File: src/rtl/asic_if_pkg.sv
// Shared definitions for the multi-channel ASIC function register interface.
// Holds the per-channel register offsets, the INFO register address and ID,
// the AXI response codes, the write-channel FSM states and the address
// decode helper. The top level and the channel register block import it.
package asic_if_pkg;

  // Byte offsets inside a 16-byte channel window.
  localparam logic [3:0] CTRL_OFF = 4'h0;
  localparam logic [3:0] DOUT_OFF = 4'h4;
  localparam logic [3:0] DIN_OFF  = 4'h8;
  localparam logic [3:0] STAT_OFF = 4'hC;

  localparam logic [8:0]  INFO_ADDR = 9'h100;
  localparam logic [15:0] INFO_ID   = 16'h0A51;

  localparam logic [1:0] RESP_OKAY   = 2'b00;
  localparam logic [1:0] RESP_SLVERR = 2'b10;

  typedef enum logic [2:0] {
    W_IDLE,
    W_HAVE_AW,
    W_HAVE_W,
    W_COMMIT,
    W_RESP
  } wr_state_e;

  // Word address ADDR[8:2] -> 1 if it hits INFO or an existing channel.
  function automatic logic addr_mapped(input logic [8:2] a, input int nc);
    if (a[8]) return (a == INFO_ADDR[8:2]);
    return (int'(a[7:4]) < nc);
  endfunction

endpackage

File: src/rtl/asic_channel_regs.sv
// One ASIC function channel: CTRL (mode + write-1 start), DATA_OUT,
// DATA_IN (captured on asic_done) and STATUS (busy, sticky W1C done).
// Ports:
//   clk, rst_n        clock, asynchronous active-low reset
//   wr_en, wr_off     commit strobe and byte offset of the committed write
//   wdata, wstrb      committed write data and byte strobes
//   rd_off, rd_data   combinational read of the register at rd_off
//   asic_start        one-cycle start pulse, the cycle after the commit
//   asic_mode         CTRL[31:1]
//   asic_data_out     DATA_OUT register
//   asic_data_in      result data, captured when asic_done is high
//   asic_done         one-cycle completion pulse
module asic_channel_regs
  import asic_if_pkg::*;
#(
  parameter int DW = 32
) (
  input  logic          clk,
  input  logic          rst_n,
  input  logic          wr_en,
  input  logic [3:0]    wr_off,
  input  logic [31:0]   wdata,
  input  logic [3:0]    wstrb,
  input  logic [3:0]    rd_off,
  output logic [31:0]   rd_data,
  output logic          asic_start,
  output logic [30:0]   asic_mode,
  output logic [DW-1:0] asic_data_out,
  input  logic [DW-1:0] asic_data_in,
  input  logic          asic_done
);

  logic [30:0]   mode_q, mode_d;
  logic [DW-1:0] dout_q, dout_d;
  logic [DW-1:0] din_q, din_d;
  logic          busy_q, busy_d;
  logic          done_q, done_d;
  logic          start_q, start_d;
  logic [31:0]   be_mask;

  always_comb begin
    be_mask = {{8{wstrb[3]}}, {8{wstrb[2]}}, {8{wstrb[1]}}, {8{wstrb[0]}}};
    mode_d  = mode_q;
    dout_d  = dout_q;
    din_d   = din_q;
    busy_d  = busy_q;
    done_d  = done_q;
    start_d = 1'b0;
    if (wr_en) begin
      case (wr_off)
        CTRL_OFF: begin
          mode_d = (mode_q & ~be_mask[31:1]) | (wdata[31:1] & be_mask[31:1]);
          // A start request while a run is in progress is dropped silently.
          start_d = wdata[0] && wstrb[0] && !busy_q;
        end
        DOUT_OFF: dout_d = (dout_q & ~be_mask[DW-1:0]) | (wdata[DW-1:0] & be_mask[DW-1:0]);
        STAT_OFF: if (wdata[1] && wstrb[0]) done_d = 1'b0;
        default: ;
      endcase
    end
    // Completion is applied after the W1C so that a same-cycle set wins.
    if (asic_done) begin
      busy_d = 1'b0;
      done_d = 1'b1;
      din_d  = asic_data_in;
    end
    // A same-cycle accepted start keeps the channel busy.
    if (start_d) busy_d = 1'b1;
  end

  always_ff @(posedge clk or negedge rst_n) begin
    if (!rst_n) begin
      mode_q  <= '0;
      dout_q  <= '0;
      din_q   <= '0;
      busy_q  <= 1'b0;
      done_q  <= 1'b0;
      start_q <= 1'b0;
    end else begin
      mode_q  <= mode_d;
      dout_q  <= dout_d;
      din_q   <= din_d;
      busy_q  <= busy_d;
      done_q  <= done_d;
      start_q <= start_d;
    end
  end

  always_comb begin
    rd_data = '0;
    case (rd_off)
      CTRL_OFF: rd_data = {mode_q, 1'b0};
      DOUT_OFF: rd_data[DW-1:0] = dout_q;
      DIN_OFF:  rd_data[DW-1:0] = din_q;
      STAT_OFF: rd_data[1:0] = {done_q, busy_q};
      default:  rd_data = '0;
    endcase
  end

  assign asic_start    = start_q;
  assign asic_mode     = mode_q;
  assign asic_data_out = dout_q;

endmodule

File: src/rtl/asic_function_interface_axi_regs_mc.sv
// AXI4-Lite slave register file fronting NUM_CHANNELS ASIC function
// channels, each at byte base c*0x10, plus a read-only INFO word at 0x100.
// Ports: S_AXI_* is the AXI4-Lite slave (clock, active-low async reset,
// AW/W/B write channels, AR/R read channels); asic_* are the per-channel
// start pulse, mode, data out, data in and done pulse, channel c in slice c.
// Handshake: every channel transfers on a cycle where VALID and READY are
// both high at the rising clock edge; a source holds VALID and its payload
// stable until that edge, and the slave holds BVALID/BRESP and
// RVALID/RDATA/RRESP stable until BREADY/RREADY is seen.
module asic_function_interface_axi_regs_mc
  import asic_if_pkg::*;
#(
  parameter int C_S_AXI_ACLK_FREQ_HZ = 100000000,
  parameter int C_S_AXI_DATA_WIDTH   = 32,
  parameter int C_S_AXI_ADDR_WIDTH   = 9,
  parameter int NUM_CHANNELS         = 4,
  parameter int ASIC_DATA_WIDTH      = 32
) (
  input  logic                                    S_AXI_ACLK,
  input  logic                                    S_AXI_ARESETN,
  input  logic [C_S_AXI_ADDR_WIDTH-1:0]           S_AXI_AWADDR,
  input  logic                                    S_AXI_AWVALID,
  output logic                                    S_AXI_AWREADY,
  input  logic [C_S_AXI_DATA_WIDTH-1:0]           S_AXI_WDATA,
  input  logic [C_S_AXI_DATA_WIDTH/8-1:0]         S_AXI_WSTRB,
  input  logic                                    S_AXI_WVALID,
  output logic                                    S_AXI_WREADY,
  output logic [1:0]                              S_AXI_BRESP,
  output logic                                    S_AXI_BVALID,
  input  logic                                    S_AXI_BREADY,
  input  logic [C_S_AXI_ADDR_WIDTH-1:0]           S_AXI_ARADDR,
  input  logic                                    S_AXI_ARVALID,
  output logic                                    S_AXI_ARREADY,
  output logic [C_S_AXI_DATA_WIDTH-1:0]           S_AXI_RDATA,
  output logic [1:0]                              S_AXI_RRESP,
  output logic                                    S_AXI_RVALID,
  input  logic                                    S_AXI_RREADY,
  output logic [NUM_CHANNELS-1:0]                 asic_start,
  output logic [NUM_CHANNELS*31-1:0]              asic_mode,
  output logic [NUM_CHANNELS*ASIC_DATA_WIDTH-1:0] asic_data_out,
  input  logic [NUM_CHANNELS*ASIC_DATA_WIDTH-1:0] asic_data_in,
  input  logic [NUM_CHANNELS-1:0]                 asic_done
);

  wr_state_e         state_q, state_d;
  logic [8:2]        awaddr_q, awaddr_d;
  logic [31:0]       wdata_q, wdata_d;
  logic [3:0]        wstrb_q, wstrb_d;
  logic [1:0]        bresp_q, bresp_d;
  logic              rvalid_q, rvalid_d;
  logic [31:0]       rdata_q, rdata_d;
  logic [1:0]        rresp_q, rresp_d;
  logic              aw_fire, w_fire, ar_fire, commit;
  logic [31:0]       rd_val;
  logic [31:0]       ch_rdata [NUM_CHANNELS];
  logic [NUM_CHANNELS-1:0] ch_wr_en;

  // ---------------- write FSM: state register ----------------
  always_ff @(posedge S_AXI_ACLK or negedge S_AXI_ARESETN) begin
    if (!S_AXI_ARESETN) state_q <= W_IDLE;
    else                state_q <= state_d;
  end

  // ---------------- write FSM: next state ----------------
  always_comb begin
    state_d = state_q;
    case (state_q)
      W_IDLE, W_RESP: begin
        // Leaving W_RESP needs BREADY; the READYs reopen in that same cycle.
        if (state_q == W_IDLE || S_AXI_BREADY) begin
          if (aw_fire && w_fire) state_d = W_COMMIT;
          else if (aw_fire)      state_d = W_HAVE_AW;
          else if (w_fire)       state_d = W_HAVE_W;
          else                   state_d = W_IDLE;
        end
      end
      W_HAVE_AW: if (w_fire)  state_d = W_COMMIT;
      W_HAVE_W:  if (aw_fire) state_d = W_COMMIT;
      W_COMMIT:  state_d = W_RESP;
      default:   state_d = W_IDLE;
    endcase
  end

  // ---------------- write FSM: outputs ----------------
  always_comb begin
    S_AXI_AWREADY = (state_q == W_IDLE) || (state_q == W_HAVE_W) ||
                    ((state_q == W_RESP) && S_AXI_BREADY);
    S_AXI_WREADY  = (state_q == W_IDLE) || (state_q == W_HAVE_AW) ||
                    ((state_q == W_RESP) && S_AXI_BREADY);
    S_AXI_BVALID  = (state_q == W_RESP);
    commit        = (state_q == W_COMMIT);
  end

  assign aw_fire = S_AXI_AWVALID && S_AXI_AWREADY;
  assign w_fire  = S_AXI_WVALID && S_AXI_WREADY;
  assign ar_fire = S_AXI_ARVALID && !rvalid_q;

  // ---------------- address decode and read mux ----------------
  always_comb begin
    rd_val = '0;
    if (S_AXI_ARADDR[8]) begin
      if (S_AXI_ARADDR[8:2] == INFO_ADDR[8:2])
        rd_val = {INFO_ID, 8'd0, 8'(NUM_CHANNELS)};
    end else begin
      for (int c = 0; c < NUM_CHANNELS; c++)
        if (S_AXI_ARADDR[7:4] == 4'(c)) rd_val = ch_rdata[c];
    end
  end

  always_comb begin
    for (int c = 0; c < NUM_CHANNELS; c++)
      ch_wr_en[c] = commit && !awaddr_q[8] && (awaddr_q[7:4] == 4'(c));
  end

  // ---------------- AXI datapath ----------------
  always_comb begin
    awaddr_d = aw_fire ? S_AXI_AWADDR[8:2] : awaddr_q;
    wdata_d  = w_fire  ? S_AXI_WDATA : wdata_q;
    wstrb_d  = w_fire  ? S_AXI_WSTRB : wstrb_q;
    bresp_d  = bresp_q;
    if (commit) bresp_d = addr_mapped(awaddr_q, NUM_CHANNELS) ? RESP_OKAY : RESP_SLVERR;
    rvalid_d = rvalid_q;
    rdata_d  = rdata_q;
    rresp_d  = rresp_q;
    if (rvalid_q && S_AXI_RREADY) rvalid_d = 1'b0;
    // Captured from the current flop values, so a same-cycle write is not seen.
    if (ar_fire) begin
      rvalid_d = 1'b1;
      rdata_d  = rd_val;
      rresp_d  = addr_mapped(S_AXI_ARADDR[8:2], NUM_CHANNELS) ? RESP_OKAY : RESP_SLVERR;
    end
  end

  always_ff @(posedge S_AXI_ACLK or negedge S_AXI_ARESETN) begin
    if (!S_AXI_ARESETN) begin
      awaddr_q <= '0;
      wdata_q  <= '0;
      wstrb_q  <= '0;
      bresp_q  <= RESP_OKAY;
      rvalid_q <= 1'b0;
      rdata_q  <= '0;
      rresp_q  <= RESP_OKAY;
    end else begin
      awaddr_q <= awaddr_d;
      wdata_q  <= wdata_d;
      wstrb_q  <= wstrb_d;
      bresp_q  <= bresp_d;
      rvalid_q <= rvalid_d;
      rdata_q  <= rdata_d;
      rresp_q  <= rresp_d;
    end
  end

  assign S_AXI_BRESP   = bresp_q;
  assign S_AXI_ARREADY = !rvalid_q;
  assign S_AXI_RVALID  = rvalid_q;
  assign S_AXI_RDATA   = rdata_q;
  assign S_AXI_RRESP   = rresp_q;

  // ---------------- channels ----------------
  for (genvar c = 0; c < NUM_CHANNELS; c++) begin : g_ch
    asic_channel_regs #(.DW(ASIC_DATA_WIDTH)) u_ch (
      .clk           (S_AXI_ACLK),
      .rst_n         (S_AXI_ARESETN),
      .wr_en         (ch_wr_en[c]),
      .wr_off        ({awaddr_q[3:2], 2'b00}),
      .wdata         (wdata_q),
      .wstrb         (wstrb_q),
      .rd_off        ({S_AXI_ARADDR[3:2], 2'b00}),
      .rd_data       (ch_rdata[c]),
      .asic_start    (asic_start[c]),
      .asic_mode     (asic_mode[c*31 +: 31]),
      .asic_data_out (asic_data_out[c*ASIC_DATA_WIDTH +: ASIC_DATA_WIDTH]),
      .asic_data_in  (asic_data_in[c*ASIC_DATA_WIDTH +: ASIC_DATA_WIDTH]),
      .asic_done     (asic_done[c])
    );
  end

  // Address bits outside [8:2] and the clock-frequency parameter carry no logic.
  logic unused_ok;
  assign unused_ok = &{1'b0, S_AXI_AWADDR, S_AXI_ARADDR, (C_S_AXI_ACLK_FREQ_HZ != 0)};

endmodule

File: config.mk
export PLATFORM = ihp-sg13g2
export DESIGN_NAME = asic_function_interface_axi_regs_mc
export DESIGN_NICKNAME = d
export VERILOG_FILES = /design/src/rtl/asic_if_pkg.sv /design/src/rtl/asic_channel_regs.sv /design/src/rtl/asic_function_interface_axi_regs_mc.sv
export SDC_FILE = /design/constraint.sdc
export NUM_CORES = 1
export LEC_CHECK = 0
export BUFFER_PORTS_ARGS = -buffer_cell sg13g2_buf_2
export CAP_MARGIN = 10
export CORE_MARGIN = 20
export CORE_UTILIZATION = 56
export DETAILED_ROUTE_END_ITERATION = 16
export PLACE_DENSITY = 0.81
export SETUP_SLACK_MARGIN = 0.5
export SLEW_MARGIN = 0
export SYNTH_ARGS = -nofsm -noshare
export SYNTH_HDL_FRONTEND = slang
export SYNTH_HIERARCHICAL = 1
export SYNTH_SLANG_ARGS = --single-unit
File: constraint.sdc
create_clock -name S_AXI_ACLK -period 1.83 [get_ports S_AXI_ACLK]
set_input_delay 0.0915 -clock S_AXI_ACLK [delete_from_list [all_inputs] [get_ports S_AXI_ACLK]]
set_output_delay 0.0915 -clock S_AXI_ACLK [all_outputs]
set_load 0.01 [all_outputs]
**Yosys cells after proc, flatten, opt, wreduce, memory -nomap -nowiden**

Index checks and enable logic that the tools add are counted.

- Flip-flop bits (word level): 475
- Output and inout port bits: 297

- Order comparisons: 2
- Bitwise gates (word level): 20
- Reductions and logical operators: 64
- Mux-type cells: 61
- Equal/unequal tests: 20

Operators with widths:

| cell | number |
|---|---|
| case mux 30 bit (3 select lines) | 4 |
| bitwise AND 32 bit | 5 |
| two-way mux 32 bit | 5 |
| bitwise AND 31 bit | 5 |
| bitwise OR 32 bit | 4 |
| bitwise OR 31 bit | 4 |
| two-way mux 1 bit | 38 |
| nonzero test 2 bit | 17 |
| inverter 32 bit | 1 |
| case mux 2 bit (4 select lines) | 4 |
| inverter 31 bit | 1 |
| two-way mux 28 bit | 1 |
| logical AND 1 bit | 17 |
| equality test 4 x 2 -> 1 bit (second input constant) | 4 |
| zero test 4 bit | 4 |
| AND reduction 2 bit | 8 |
| AND reduction 3 bit | 5 |
| equality test 7 bit (second input constant) | 2 |
| case mux 3 bit (4 select lines) | 1 |
| two-way mux 2 bit | 5 |
| two-way mux 3 bit | 3 |
| equality test 4 x 1 -> 1 bit (second input constant) | 2 |
| less-than comparator 4 x 3 -> 1 bit (second input constant) | 2 |
| equality test 2 bit (second input constant) | 3 |
| 9 further kinds | 22 |

**Longest topological paths before layout**

Gate-level depths: netlist of run 1.

- Word-level depth: 9
- Depth in mapped cells: 9
- Depth with buffers taken out: 7

**Cells and area by module**

The synthesis of run 1 kept the hierarchy.

By module, submodules not included:

| module | area an instance (sq um) | instances | sequential area each (sq um) | cells an instance |
|---|---|---|---|---|
| asic_channel_regs at g_ch[0].u_ch ... | 8,386.1 | 3 | 4,800.9 | 370 |
| asic_channel_regs at g_ch[1].u_ch | 8,355.3 | 1 | 4,800.9 | 373 |
| asic_function_interface_axi_regs_mc | 7,323.7 | 1 | 3,968.1 | 291 |

**Worst setup path after synthesis of run 1**

No wires, ideal clock.

- Path kind: register to register
- Start: register state_q[0]
- End: register g_ch[1].u_ch.dout_q[1]
- Stages on the path, launching flop included: 9
- Path slack: 316 ps
- Required time: 1,707 ps
- Arrival time: 1,391 ps
- Buffers on the path: 1
- Cell sequence: dfrbpq_1 -> nand3b_1 -> nor4_2 -> nor2b_2 -> and2_1 -> nand3b_1 -> nor4_2 -> buf_8 -> mux2_1

- Word-level cells in the longest chain between the ends: 4

RTL lines:

| element | RTL line | source |
|---|---|---|
| from (decl) | asic_function_interface_axi_regs_mc.sv:45 | `wr_state_e state_q, state_d;` |
| from (signal assigned) | asic_function_interface_axi_regs_mc.sv:61 | `else state_q <= state_d;` |
| equality test 3 x 2 -> 1 bit | asic_function_interface_axi_regs_mc.sv:91 | `commit = (state_q == W_COMMIT);` |
| logical AND 1 bit (2 in series) | asic_function_interface_axi_regs_mc.sv:112 | `ch_wr_en[c] = commit && !awaddr_q[8] && (awaddr_q[7:4] == 4'(c));` |
| named net ch_wr_en[1] | asic_function_interface_axi_regs_mc.sv:56 | `logic [NUM_CHANNELS-1:0] ch_wr_en;` |
| AND reduction 2 bit (no line) | n/a |  |
| to (signal assigned) | asic_channel_regs.sv:81 | `dout_q <= dout_d;` |
| to (decl) | asic_channel_regs.sv:34 | `logic [DW-1:0] dout_q, dout_d;` |

The timed path passes the listed nets, and every way through them passes these cells.
A chain may end at the register's enable or synchronous reset.

**Worst setup path after layout of run 1**

- Start: register state_q[2]
- End: register bresp_q[1], in the netlist S_AXI_BRESP[1]

- Word-level cells in the longest chain between the ends: 1

RTL lines:

| element | RTL line | source |
|---|---|---|
| equality test 3 x 2 -> 1 bit | asic_function_interface_axi_regs_mc.sv:91 |  |
| to (signal assigned) | asic_function_interface_axi_regs_mc.sv:147 | `bresp_q <= bresp_d;` |
| to (decl) | asic_function_interface_axi_regs_mc.sv:49 | `logic [1:0] bresp_q, bresp_d;` |

No other way between the ends.

==> results.md, run 1 <==
- RSZ-0062 raised after global routing: yes
- Status: finished, violations left
- Bufs and invs on worst path: 17
- Slowest cell on crit path: dfrbpq_2
- Synth cell types: 33
- Die height: 310 um
- Root cell of the clock tree: buf_8
- IO Pins: around 500
- # fillers: 2509
- Drc violations: 0
- #FFs+latches synth: between 400 and 500
- Register area: about 23000 um^2
- Final Cell Area: 54400 um^2
- Crit. End Element: flop
- Delay of the slowest critical-path stage: about 180 ps
- Htree depth: 4
- Worst-path fanout max: 3
- R2R Path End: S_AXI_BRESP[1]
- Multi-input logic area: around 16000 um^2
- Post-detailed-route wirelength per cell: 42.0 um
- Clk sinks: between 400 and 500
- Final Max Tran Viols: 0
- Grt ovf: 0
- Least-Margin Pin Slew: around 420 ps
- Startpoint Class: flop
- Hpwl dp: 85400 um
- Dpl cell area: 46500 um^2
- Hold path startpoint: asic_done[3]
- Initial Util: 57.2%
- Max-fanout violation count: 1
- Setup ws final: 39.5 ps
- Setup crit start: state_q[2]
- Tapcell Cnt: 0
- Post-synthesis sequential area ratio: 56.7%
- First-pass GRT wire length: 166000 um
- R2R cell count: 19
- Leakage power: 1610 nW
- Worst r2r src: state_q[2]
- Routed Metal4 length: 7690 um
- Maxcap violations: 0
- Final-report setup violation count: 0
- Syn Area/Cell: around 23 um^2
- CTS tree: done
- Post-synthesis instance total: 1774
- Routed wl Metal3: 50600 um
- Cell Chain, Critical Path: nand3b_1, buf_1, buf_1, buf_1, buf_1, buf_1, buf_2, buf_2, buf_1, buf_1, buf_1, buf_1, buf_1, buf_2, buf_1, buf_1, buf_2, buf_1, a22oi_1
- Final WL: 119000 um
- Critical Path Most Common Cell: buf_1
- Pre-antenna DRT Iters: 5
- Slew HR: approximately 83%
- Min Tclk post-route: 1790 ps
- Metal2 Wirelength: 60500 um
- Total Nets Final: ~3000
- Synth Cell Area: about 40000 um^2
- Chip Width: 310 um
- Cell type with the largest total area after synthesis: dfrbpq_1
- Worst vdd ir: 0.00815 V
- Largest net degree at the start of global routing: 17
- Period utilization: 97.8%
- Crit path kind: reg2reg
- Pre-CTS setup slack: 11.9 ps
- Gr usage total: roughly 15%
- Row cnt: 70
- Die area: 96100 um^2
- Register-to-register setup slack: 40 ps
- Clock slew at reported path FFs: 30 ps
- Top-count cell post-synth: dfrbpq_1
- Initial detailed-routing violation count: about 1400
- Syn. warnings: 7
- PD cells: approximately 540 nW/um^2
- CTS buffer count: 77
- Main synth FF type: dfrbpq_1
- Routability congestion estimate from global placement: 0.620
- Diodes inserted: 0
- Critical Path RT: 2110 ps
- Number of global-route vias before repair: 18786
- WHS Endpoint: g_ch[3].u_ch/din_q[3]
- Post-synth top cells: dfrbpq_1, mux2_1, nand2_1
- Final Hold Viols: 0
- Synth top area cells: dfrbpq_1, mux2_1, a21o_1
- Count of input and output buffers: 483
- Via count: about 19000
- Top Family by Delay on Critical Path: buffers and inverters
- Clock Latency Late Sink: between 400 and 500 ps
- Fmax: 559 MHz
- WP data arrival: 2070 ps
- Layout area overhead: 33.3%
- Area of the core: 71400 um^2
- Final setup skew: 8.18 ps
- Avg Vias per Cell: ~6.7
- Top layer in use: Metal5
- Top cell type's share of synthesized area: a little under three fifths
- WHS Path Cells: 2
- Clock Tree Buf Depth: 3
- Failing checks: fanout limit
- Min-Delay Path Class: in2reg
- Initial antenna violation count: 0
- Antenna-violating nets left: 0
- Fraction of layout cells with a size suffix above 1: 25.6%
[cell type report]
type | count | area share (%)
inverters | 43 | 0.430
flip-flops and latches | 473 | 42.6
tie cells | 74 | 0.986
clock inverters | 1 | 0.0100
multi-input cells | 1130 | 29.1
clock buffers | 82 | 6.79
repair buffers | 1029 | 20.1
[how the worst max path moves through the flow]
stage / end / slack (ps) / cells past startpoint
2_1_floorplan: g_ch[1].u_ch/asic_data_out[1] / 350 / 8
3_3_place_gp: S_AXI_RDATA[26] / -10 / 10
3_5_place_dp: g_ch[1].u_ch/asic_data_out[10] / 10 / 8
4_1_cts: g_ch[1].u_ch/asic_mode[11] / 200 / 8
5_1_grt: S_AXI_BRESP[1] / -7 / 19
6_report: S_AXI_BRESP[1] / 40 / 19
[stage by stage]
stage          hold WS, ps  total power, mW  instances  setup TNS, ps  util [%]
2_1_floorplan          165             17.5       1847              0         -
3_3_place_gp           226             18.7       2500          -25.6      65.2
3_5_place_dp           242             18.9       2500              0      65.2
4_1_cts               2.25             28.8       2812              0      75.9
5_1_grt               4.30             29.8       2832          -7.43      76.3
6_report              31.2             29.1       2832              0      76.3
[power by group]
part / switching (mW) / internal, mW
sequential: 0.676 / 15.3
clock: 3.24 / 6.47
combinational: 1.79 / 1.69
total: 5.71 / 23.4
[cell families (layout without fill, tap and decap cells)]
family	count (synthesis)	after routing	synth area share, %
flops	473	473	56.7
mux	463	463	22.3
simple gates	380	380	8.61
compound gates	287	287	7.64
buf+inv	170	1155	4.67
other cells	1	74	0.0178
[cell usage in the layout (no fill, tap or decap), types with 4 or more instances in the layout]
cell type,instances
nand3_1,10
a21o_1,125
nand4_1,4
nand2_1,134
buf_16,81
buf_2,527
nor2b_2,5
buf_4,11
mux4_1,36
nand2b_1,136
mux2_1,427
or3_1,4
buf_1,258
o21ai_1,9
and2_1,4
nor3_1,8
tielo,74
nor2b_1,8
inv_1,44
or4_1,7
dlygate4sd3_1,189
nor2_2,13
buf_8,45
a21oi_1,120
nor4_2,21
dfrbpq_1,470
nand2_2,13
a22oi_1,32
[sequential cells by signal, summed over array words and instances (netlist names), 4 cells and up]
signal,flops
g_ch.u_ch/asic_mode,124
g_ch.u_ch/asic_data_out,128
wstrb_q,4
g_ch.u_ch/din_q,128
g_ch.u_ch/asic_start,4
wdata_q,32
S_AXI_RDATA,32
g_ch.u_ch/done_q,4
g_ch.u_ch/busy_q,4
awaddr_q,7
[per-layer routing]
metal   vias up  track usage, %
Metal2     9317            38.5
Metal1     8745               -
Metal4        4            1.50
Metal5        -               0
Metal3      866            23.3
[timing repair]
| action | CTS | global route |
|---|---|---|
| endpoints found under the setup margin | 271 | 311 |
| hold buffers | 188 | 1 |
| resized for setup | 81 | 20 |
| pin swaps | 21 | 16 |
| setup buffers | 41 | 19 |
| cloned | 0 | 0 |
| hold endpoints to repair | 176 | 1 |
Power figures use the tool's default switching activity.
==> run 2, diff against run 1 <==
Settings changed: CORE_UTILIZATION 56 to 25, PLACE_DENSITY 0.81 to 0.41.
==> run 2 against run 1 <==
The run still ends with fanout limit unresolved. Sequential share of layout area is 0.11 points lower. Non-clock buffer count down 4. Combinational power shrank 3%. Clock skew grew 30 ps. Register-to-register slack gained 50 ps. Total power hardly changed. Die area up 110%. Worst setup slack improved by 53 ps. Routed wire length grew 12%. Largest cell class unchanged.
==> results.md, run 2 (synthesis results as in run 1) <==
- Antenna-violating nets left: 0
- Final Hold Viols: 0
- Min Tclk post-route: between 1500 and 2000 ps
- CTS tree: done
- Dpl cells: about 2500
- WP data arrival: 1970 ps
- Gate power share: 11.5%
- CTS buffer count: between 70 and 80
- Setup TNS Final: 0 ps
- Via count: 17054
- Slew HR: a little over four fifths
- RSZ-0062 raised after global routing: yes
- Routability congestion estimate from global placement: 0.540
- Fraction of layout cells with a size suffix above 1: a little over a quarter
- Clock slew at reported path FFs: 20 ps
- Root cell of the clock tree: buf_16
- Final setup skew: 38.1 ps
- First-pass GRT wire length: ~180000 um
- Tapcell Cnt: 0
- Initial detailed-routing violation count: 695
- Sequential share of power: 54.5%
- Worst hold slack: 150 ps
- Clock power share: around a third
- Clock Latency Late Sink: 360 ps
- Total Nets Final: 3017
- Least-Margin Pin Slew: 419 ps
- Net Sw Power: 5.73 mW
- Pre-CTS setup slack: 37.0 ps
- Commonest non-fill, non-tap cell in the layout: buf_2
- Period utilization: 94.9%
- Clk sinks: 473
- Commonest cells after routing, fill and taps aside: buf_2, dfrbpq_1, mux2_1, buf_1, dlygate4sd3_1
- Die area: 197000 um^2
- Post-detailed-route wirelength per cell: 46.9 um
- Drc violations: 0
- Initial Util: 25.2%
- Hpwl dp: roughly 110000 um
- Grt ovf: 0
- Chip Width: 444 um
- Htree depth: 4
- Max-fanout violation count: 1
- Worst-path fanout max: 7
- Largest net degree at the start of global routing: 17
- Final-report setup violation count: 0
- Setup ws final: slightly above 90 ps
- Internal power component: 23.4 mW
- Leakage power: just over 7000 nW
- Count of input and output buffers: around 480
- Die height: 444 um
- Final Max Tran Viols: 0
- Number of global-route vias before repair: 18690
- Fmax: 576 MHz
- Avg Vias per Cell: 6.03
- Row cnt: 106
- Diodes inserted: 0
- Crit. End Element: flop
- Failing checks: fanout limit
- Dpl cell area: between 40000 and 50000 um^2
- Worst vdd ir: roughly 0.0056 V
- Layout area overhead: 33.7%
- Final Cell Area: 54600 um^2
- Min-Delay Path Class: in2reg
- Status: finished, violations left
- Final Core Density: 33.8%
- Pre-antenna DRT Iters: 5
- Post-Layout Cell Count: 2828
- Net Sw Frac: between 10% and 20%
- Initial antenna violation count: 3
- Gr usage total: 8.49%
- Final WL: 133000 um
- Final Total Pwr: 29.1 mW
- Clock Tree Buf Depth: 3
- PD cells: between 500 and 600 nW/um^2
- Maxcap violations: 0
- # fillers: 10215
- IO Pins: 490
- Startpoint Class: flop
- Critical Path RT: 2060 ps
- Area of the core: ~160000 um^2
- Crit path kind: reg2reg
## run 2: cell types whose count changed in the layout (fill, tap and decap cells not counted), sizes merged
cell / before / now
buf: 922 / 926
dlygate4sd3: 189 / 181
## run 2: worst paths after layout
check | start | cells after the start | slack (ps) | to
min | S_AXI_ARADDR[6] | 4 | 150 | S_AXI_RRESP[1]
max | state_q[1] | 12 | 90 | g_ch[1].u_ch/asic_data_out[23]
min reg2reg | g_ch[0].u_ch/busy_q | 2 | 300 | g_ch[0].u_ch/busy_q
max reg2reg | state_q[1] | 12 | 90 | g_ch[1].u_ch/asic_data_out[23]
max in group asynchronous | S_AXI_ARESETN | 4 | 970 | wdata_q[11]
min in group asynchronous | S_AXI_ARESETN | 2 | 290 | awaddr_q[3]
## run 2: area by class of cell
cell class              count  area [um^2]  share of cell area, %
flip-flops and latches    473        23200                   42.5
multi-input cells        1130        15900                   29.0
repair buffers           1025        11100                   20.3
clock buffers              82         3720                   6.81
tie cells                  74          537                  0.984
inverters                  43          234                  0.429
clock inverters             1         5.44                0.00997
## run 2: power groups by stage
| stage | registers (mW) | clock network (mW) | logic (mW) |
|---|---|---|---|
| after CTS | 15.9 | 10.0 | 3.39 |
| final | 15.9 | 9.90 | 3.36 |
| after global routing | 16.0 | 10.5 | 3.69 |
| after floorplan | 16.0 | 0 | 1.42 |
| after detailed placement | 16.0 | 0 | 3.09 |
| after global placement | 16.0 | 0 | 3.06 |
## run 2: what timing repair did
item                       4_1_cts  5_1_grt
pin swaps                       19       11
gates cloned                     0        0
hold endpoints to repair       174       17
gates resized for setup         51       17
setup endpoints to repair      290      300
setup buffers                   32       20
hold buffers                   174        7
## run 2: worst max-delay path, stage by stage, from the launching register on
cell and delay, ps:
dfrbpq_2 210, nand3b_1 130, nor4_2 130, buf_2 120, nor2b_2 110, and2_1 110
nand3b_1 110, buf_2 130, buf_1 80, nor4_2 130, buf_8 140, buf_1 80
mux2_1 150
## run 2: metal layers
layer   up-vias  track usage [%]  wire length [um]
Metal5        -                0                43
Metal1     8736                -                 -
Metal4        6                0              1100
Metal3      184             14.5             62000
Metal2     8128             20.0             69400
==> run 3, diff against run 2 <==
Settings changed: CELL_PAD_IN_SITES_DETAIL_PLACEMENT set to 0, CELL_PAD_IN_SITES_GLOBAL_PLACEMENT set to 2, PLACE_DENSITY 0.41 to 0.54.
==> run 3 against run 2 <==
Highest routed layer unchanged. Critical endpoint is now g_ch[2].u_ch/asic_data_out[31]. First-iteration DRC count down 4.6%. Combinational power about the same. Fmax up 8.5%. Worst hold slack worse by 68 ps. Routed wire length up 0.64%. Global-route usage up 0.098 points. Design area down 0.18%. The run still ends with fanout limit unresolved.
==> results.md, run 3 (synthesis results as in run 1) <==
- Largest net degree at the start of global routing: 17
- Delay of the slowest critical-path stage: ~180 ps
- R2R cell count: 12
- Cell Chain, Critical Path: nand3b_1, nor4_2, buf_2, buf_1, nand2_2, nor2_2, buf_8, buf_8, nand2_2, nor4_2, buf_8, mux2_1
- Worst vdd ir: just over 0.01 V
- Status: finished, violations left
- Worst-path fanout max: 8
- WP data arrival: ~1800 ps
- Clk sinks: roughly 470
- Area of the core: between 150000 and 200000 um^2
- Tapcell Cnt: 0
- Die height: 444 um
- Die area: 197000 um^2
- Clock Tree Buf Depth: 3
- Worst hold slack: slightly above 80 ps
- Count of input and output buffers: 483
- Clock slew at reported path FFs: approximately 30 ps
- Clock Latency Late Sink: 330 ps
- Number of global-route vias before repair: 18873
- Startpoint Class: flop
- Htree depth: 4
- Failing checks: fanout limit
- Least-Margin Pin Slew: about 440 ps
- Final Max Tran Viols: 0
- Hpwl dp: 107000 um
- Initial antenna violation count: 2
- Layout area overhead: 33.4%
- Min-Delay Path Class: in2reg
- Chip Width: 444 um
- Leakage power: 7110 nW
- Period utilization: 87.5%
- Max-fanout violation count: 1
- Drc violations: 0
- Routability congestion estimate from global placement: 0.539
- Initial Util: 25.2%
- Slowest cell on crit path: dfrbpq_2
- Commonest cells after routing, fill and taps aside: buf_2, dfrbpq_1, mux2_1, buf_1, dlygate4sd3_1
- Min Tclk post-route: 1600 ps
- IO Pins: 490
- Pre-antenna DRT Iters: 5
- Gr usage total: 8.58%
- PD cells: 534 nW/um^2
- Critical Path Most Common Cell: buf_8
- WHS Path Cells: 2
- Root cell of the clock tree: buf_16
- Grt ovf: 0
- Final WL: around 130000 um
- Fraction of layout cells with a size suffix above 1: 26.7%
- Crit path kind: reg2reg
- Initial detailed-routing violation count: between 600 and 700
- Post-detailed-route wirelength per cell: 47.2 um
- CTS buffer count: 77
- Fmax: approximately 620 MHz
- Final setup skew: 10.1 ps
- Crit. End Element: flop
- Setup TNS Final: 0 ps
- Final Hold Viols: 0
- Total Nets Final: 3014
- Maxcap violations: 0
- First-pass GRT wire length: 181000 um
- Critical Path RT: between 2000 and 2500 ps
- Commonest non-fill, non-tap cell in the layout: buf_2
- Row cnt: 106
- Slew HR: 82.5%
- RSZ-0062 raised after global routing: yes
- Antenna-violating nets left: 0
- Final-report setup violation count: 0
- Via count: 16991
- Avg Vias per Cell: 6.01
- CTS tree: done
## run 3: cell types whose count changed in the layout (fill, tap and decap cells not counted)
cell | previous run | this run
nand2b_1 | 134 | 135
buf_16 | 84 | 82
antennanp | 0 | 1
buf_8 | 49 | 50
nor2_1 | 4 | 2
nor2_2 | 12 | 14
buf_4 | 18 | 22
nand2b_2 | 2 | 1
dlygate4sd3_1 | 181 | 174
buf_2 | 536 | 541
buf_1 | 239 | 235
## run 3: final timing paths
| check | from | end | slack, ps |
|---|---|---|---|
| min in group asynchronous | S_AXI_ARESETN | g_ch[3].u_ch/asic_data_out[8] | 260 |
| max in group asynchronous | S_AXI_ARESETN | g_ch[1].u_ch/din_q[17] | 990 |
| hold reg to reg | g_ch[1].u_ch/busy_q | g_ch[1].u_ch/busy_q | 300 |
| setup reg to reg | state_q[2] | g_ch[2].u_ch/asic_data_out[31] | 230 |
| setup / recovery | state_q[2] | g_ch[2].u_ch/asic_data_out[31] | 230 |
| hold / removal | asic_done[1] | g_ch[1].u_ch/done_q | 80 |
## run 3: per-stage QoR
step | std cells | setup slack (ps) | power [mW] | instance area, um^2 | utilization (%)
after floorplan | 1847 | 349 | 17.5 | 41400 | -
after global placement | 2530 | -30.7 | 19.1 | 47200 | 29.2
after detailed placement | 2531 | -5.63 | 19.1 | 47200 | 29.2
after CTS | 2814 | 171 | 29.3 | 54300 | 33.6
after global routing | 2825 | 111 | 30.0 | 54500 | 33.7
final | 2826 | 229 | 29.1 | 54500 | 33.7
## run 3: metal layers
metal / part of all wire (%) / routed length, um / up-vias / track usage, %
Metal1: - / - / 8742 / -
Metal2: 52 / 69600 / 8093 / 20.1
Metal3: 47 / 62200 / 152 / 14.6
Metal4: 1.2 / 1590 / 4 / 0.129
Metal5: 0.021 / 28 / - / 0
## run 3: layout make-up
class / instances / area, um^2
inverter: 43 / 234
timing repair buffer: 1022 / 11000
multi-input combinational: 1130 / 15900
clock buffer: 82 / 3720
fill: 10236 / 107000
sequential: 473 / 23200
tie: 74 / 537
clock inverter: 1 / 5.44
antenna: 1 / 5.44
## run 3: power by group
group          internal [mW]  total [mW]  switching, mW
Sequential              15.3        15.9          0.613
Combinational           1.61        3.35           1.73
Clock                   6.51        9.87           3.35
## run 3: worst max-delay path, delay by kind of cell, from the launching register on
kind | cells | cell delay [ps]
buffers and inverters | 5 | 540
AND/OR/NAND/NOR | 6 | 610
multiplexers | 1 | 170
flip-flops | 1 | 180
## run 3: repair_timing
| item | 4_1_cts | 5_1_grt |
|---|---|---|
| endpoints found under the hold margin | 174 | 0 |
| resized for setup | 56 | 16 |
| setup buffers | 26 | 11 |
| endpoints found under the setup margin | 301 | 280 |
| hold buffers | 174 | 0 |
| pin swaps | 17 | 13 |
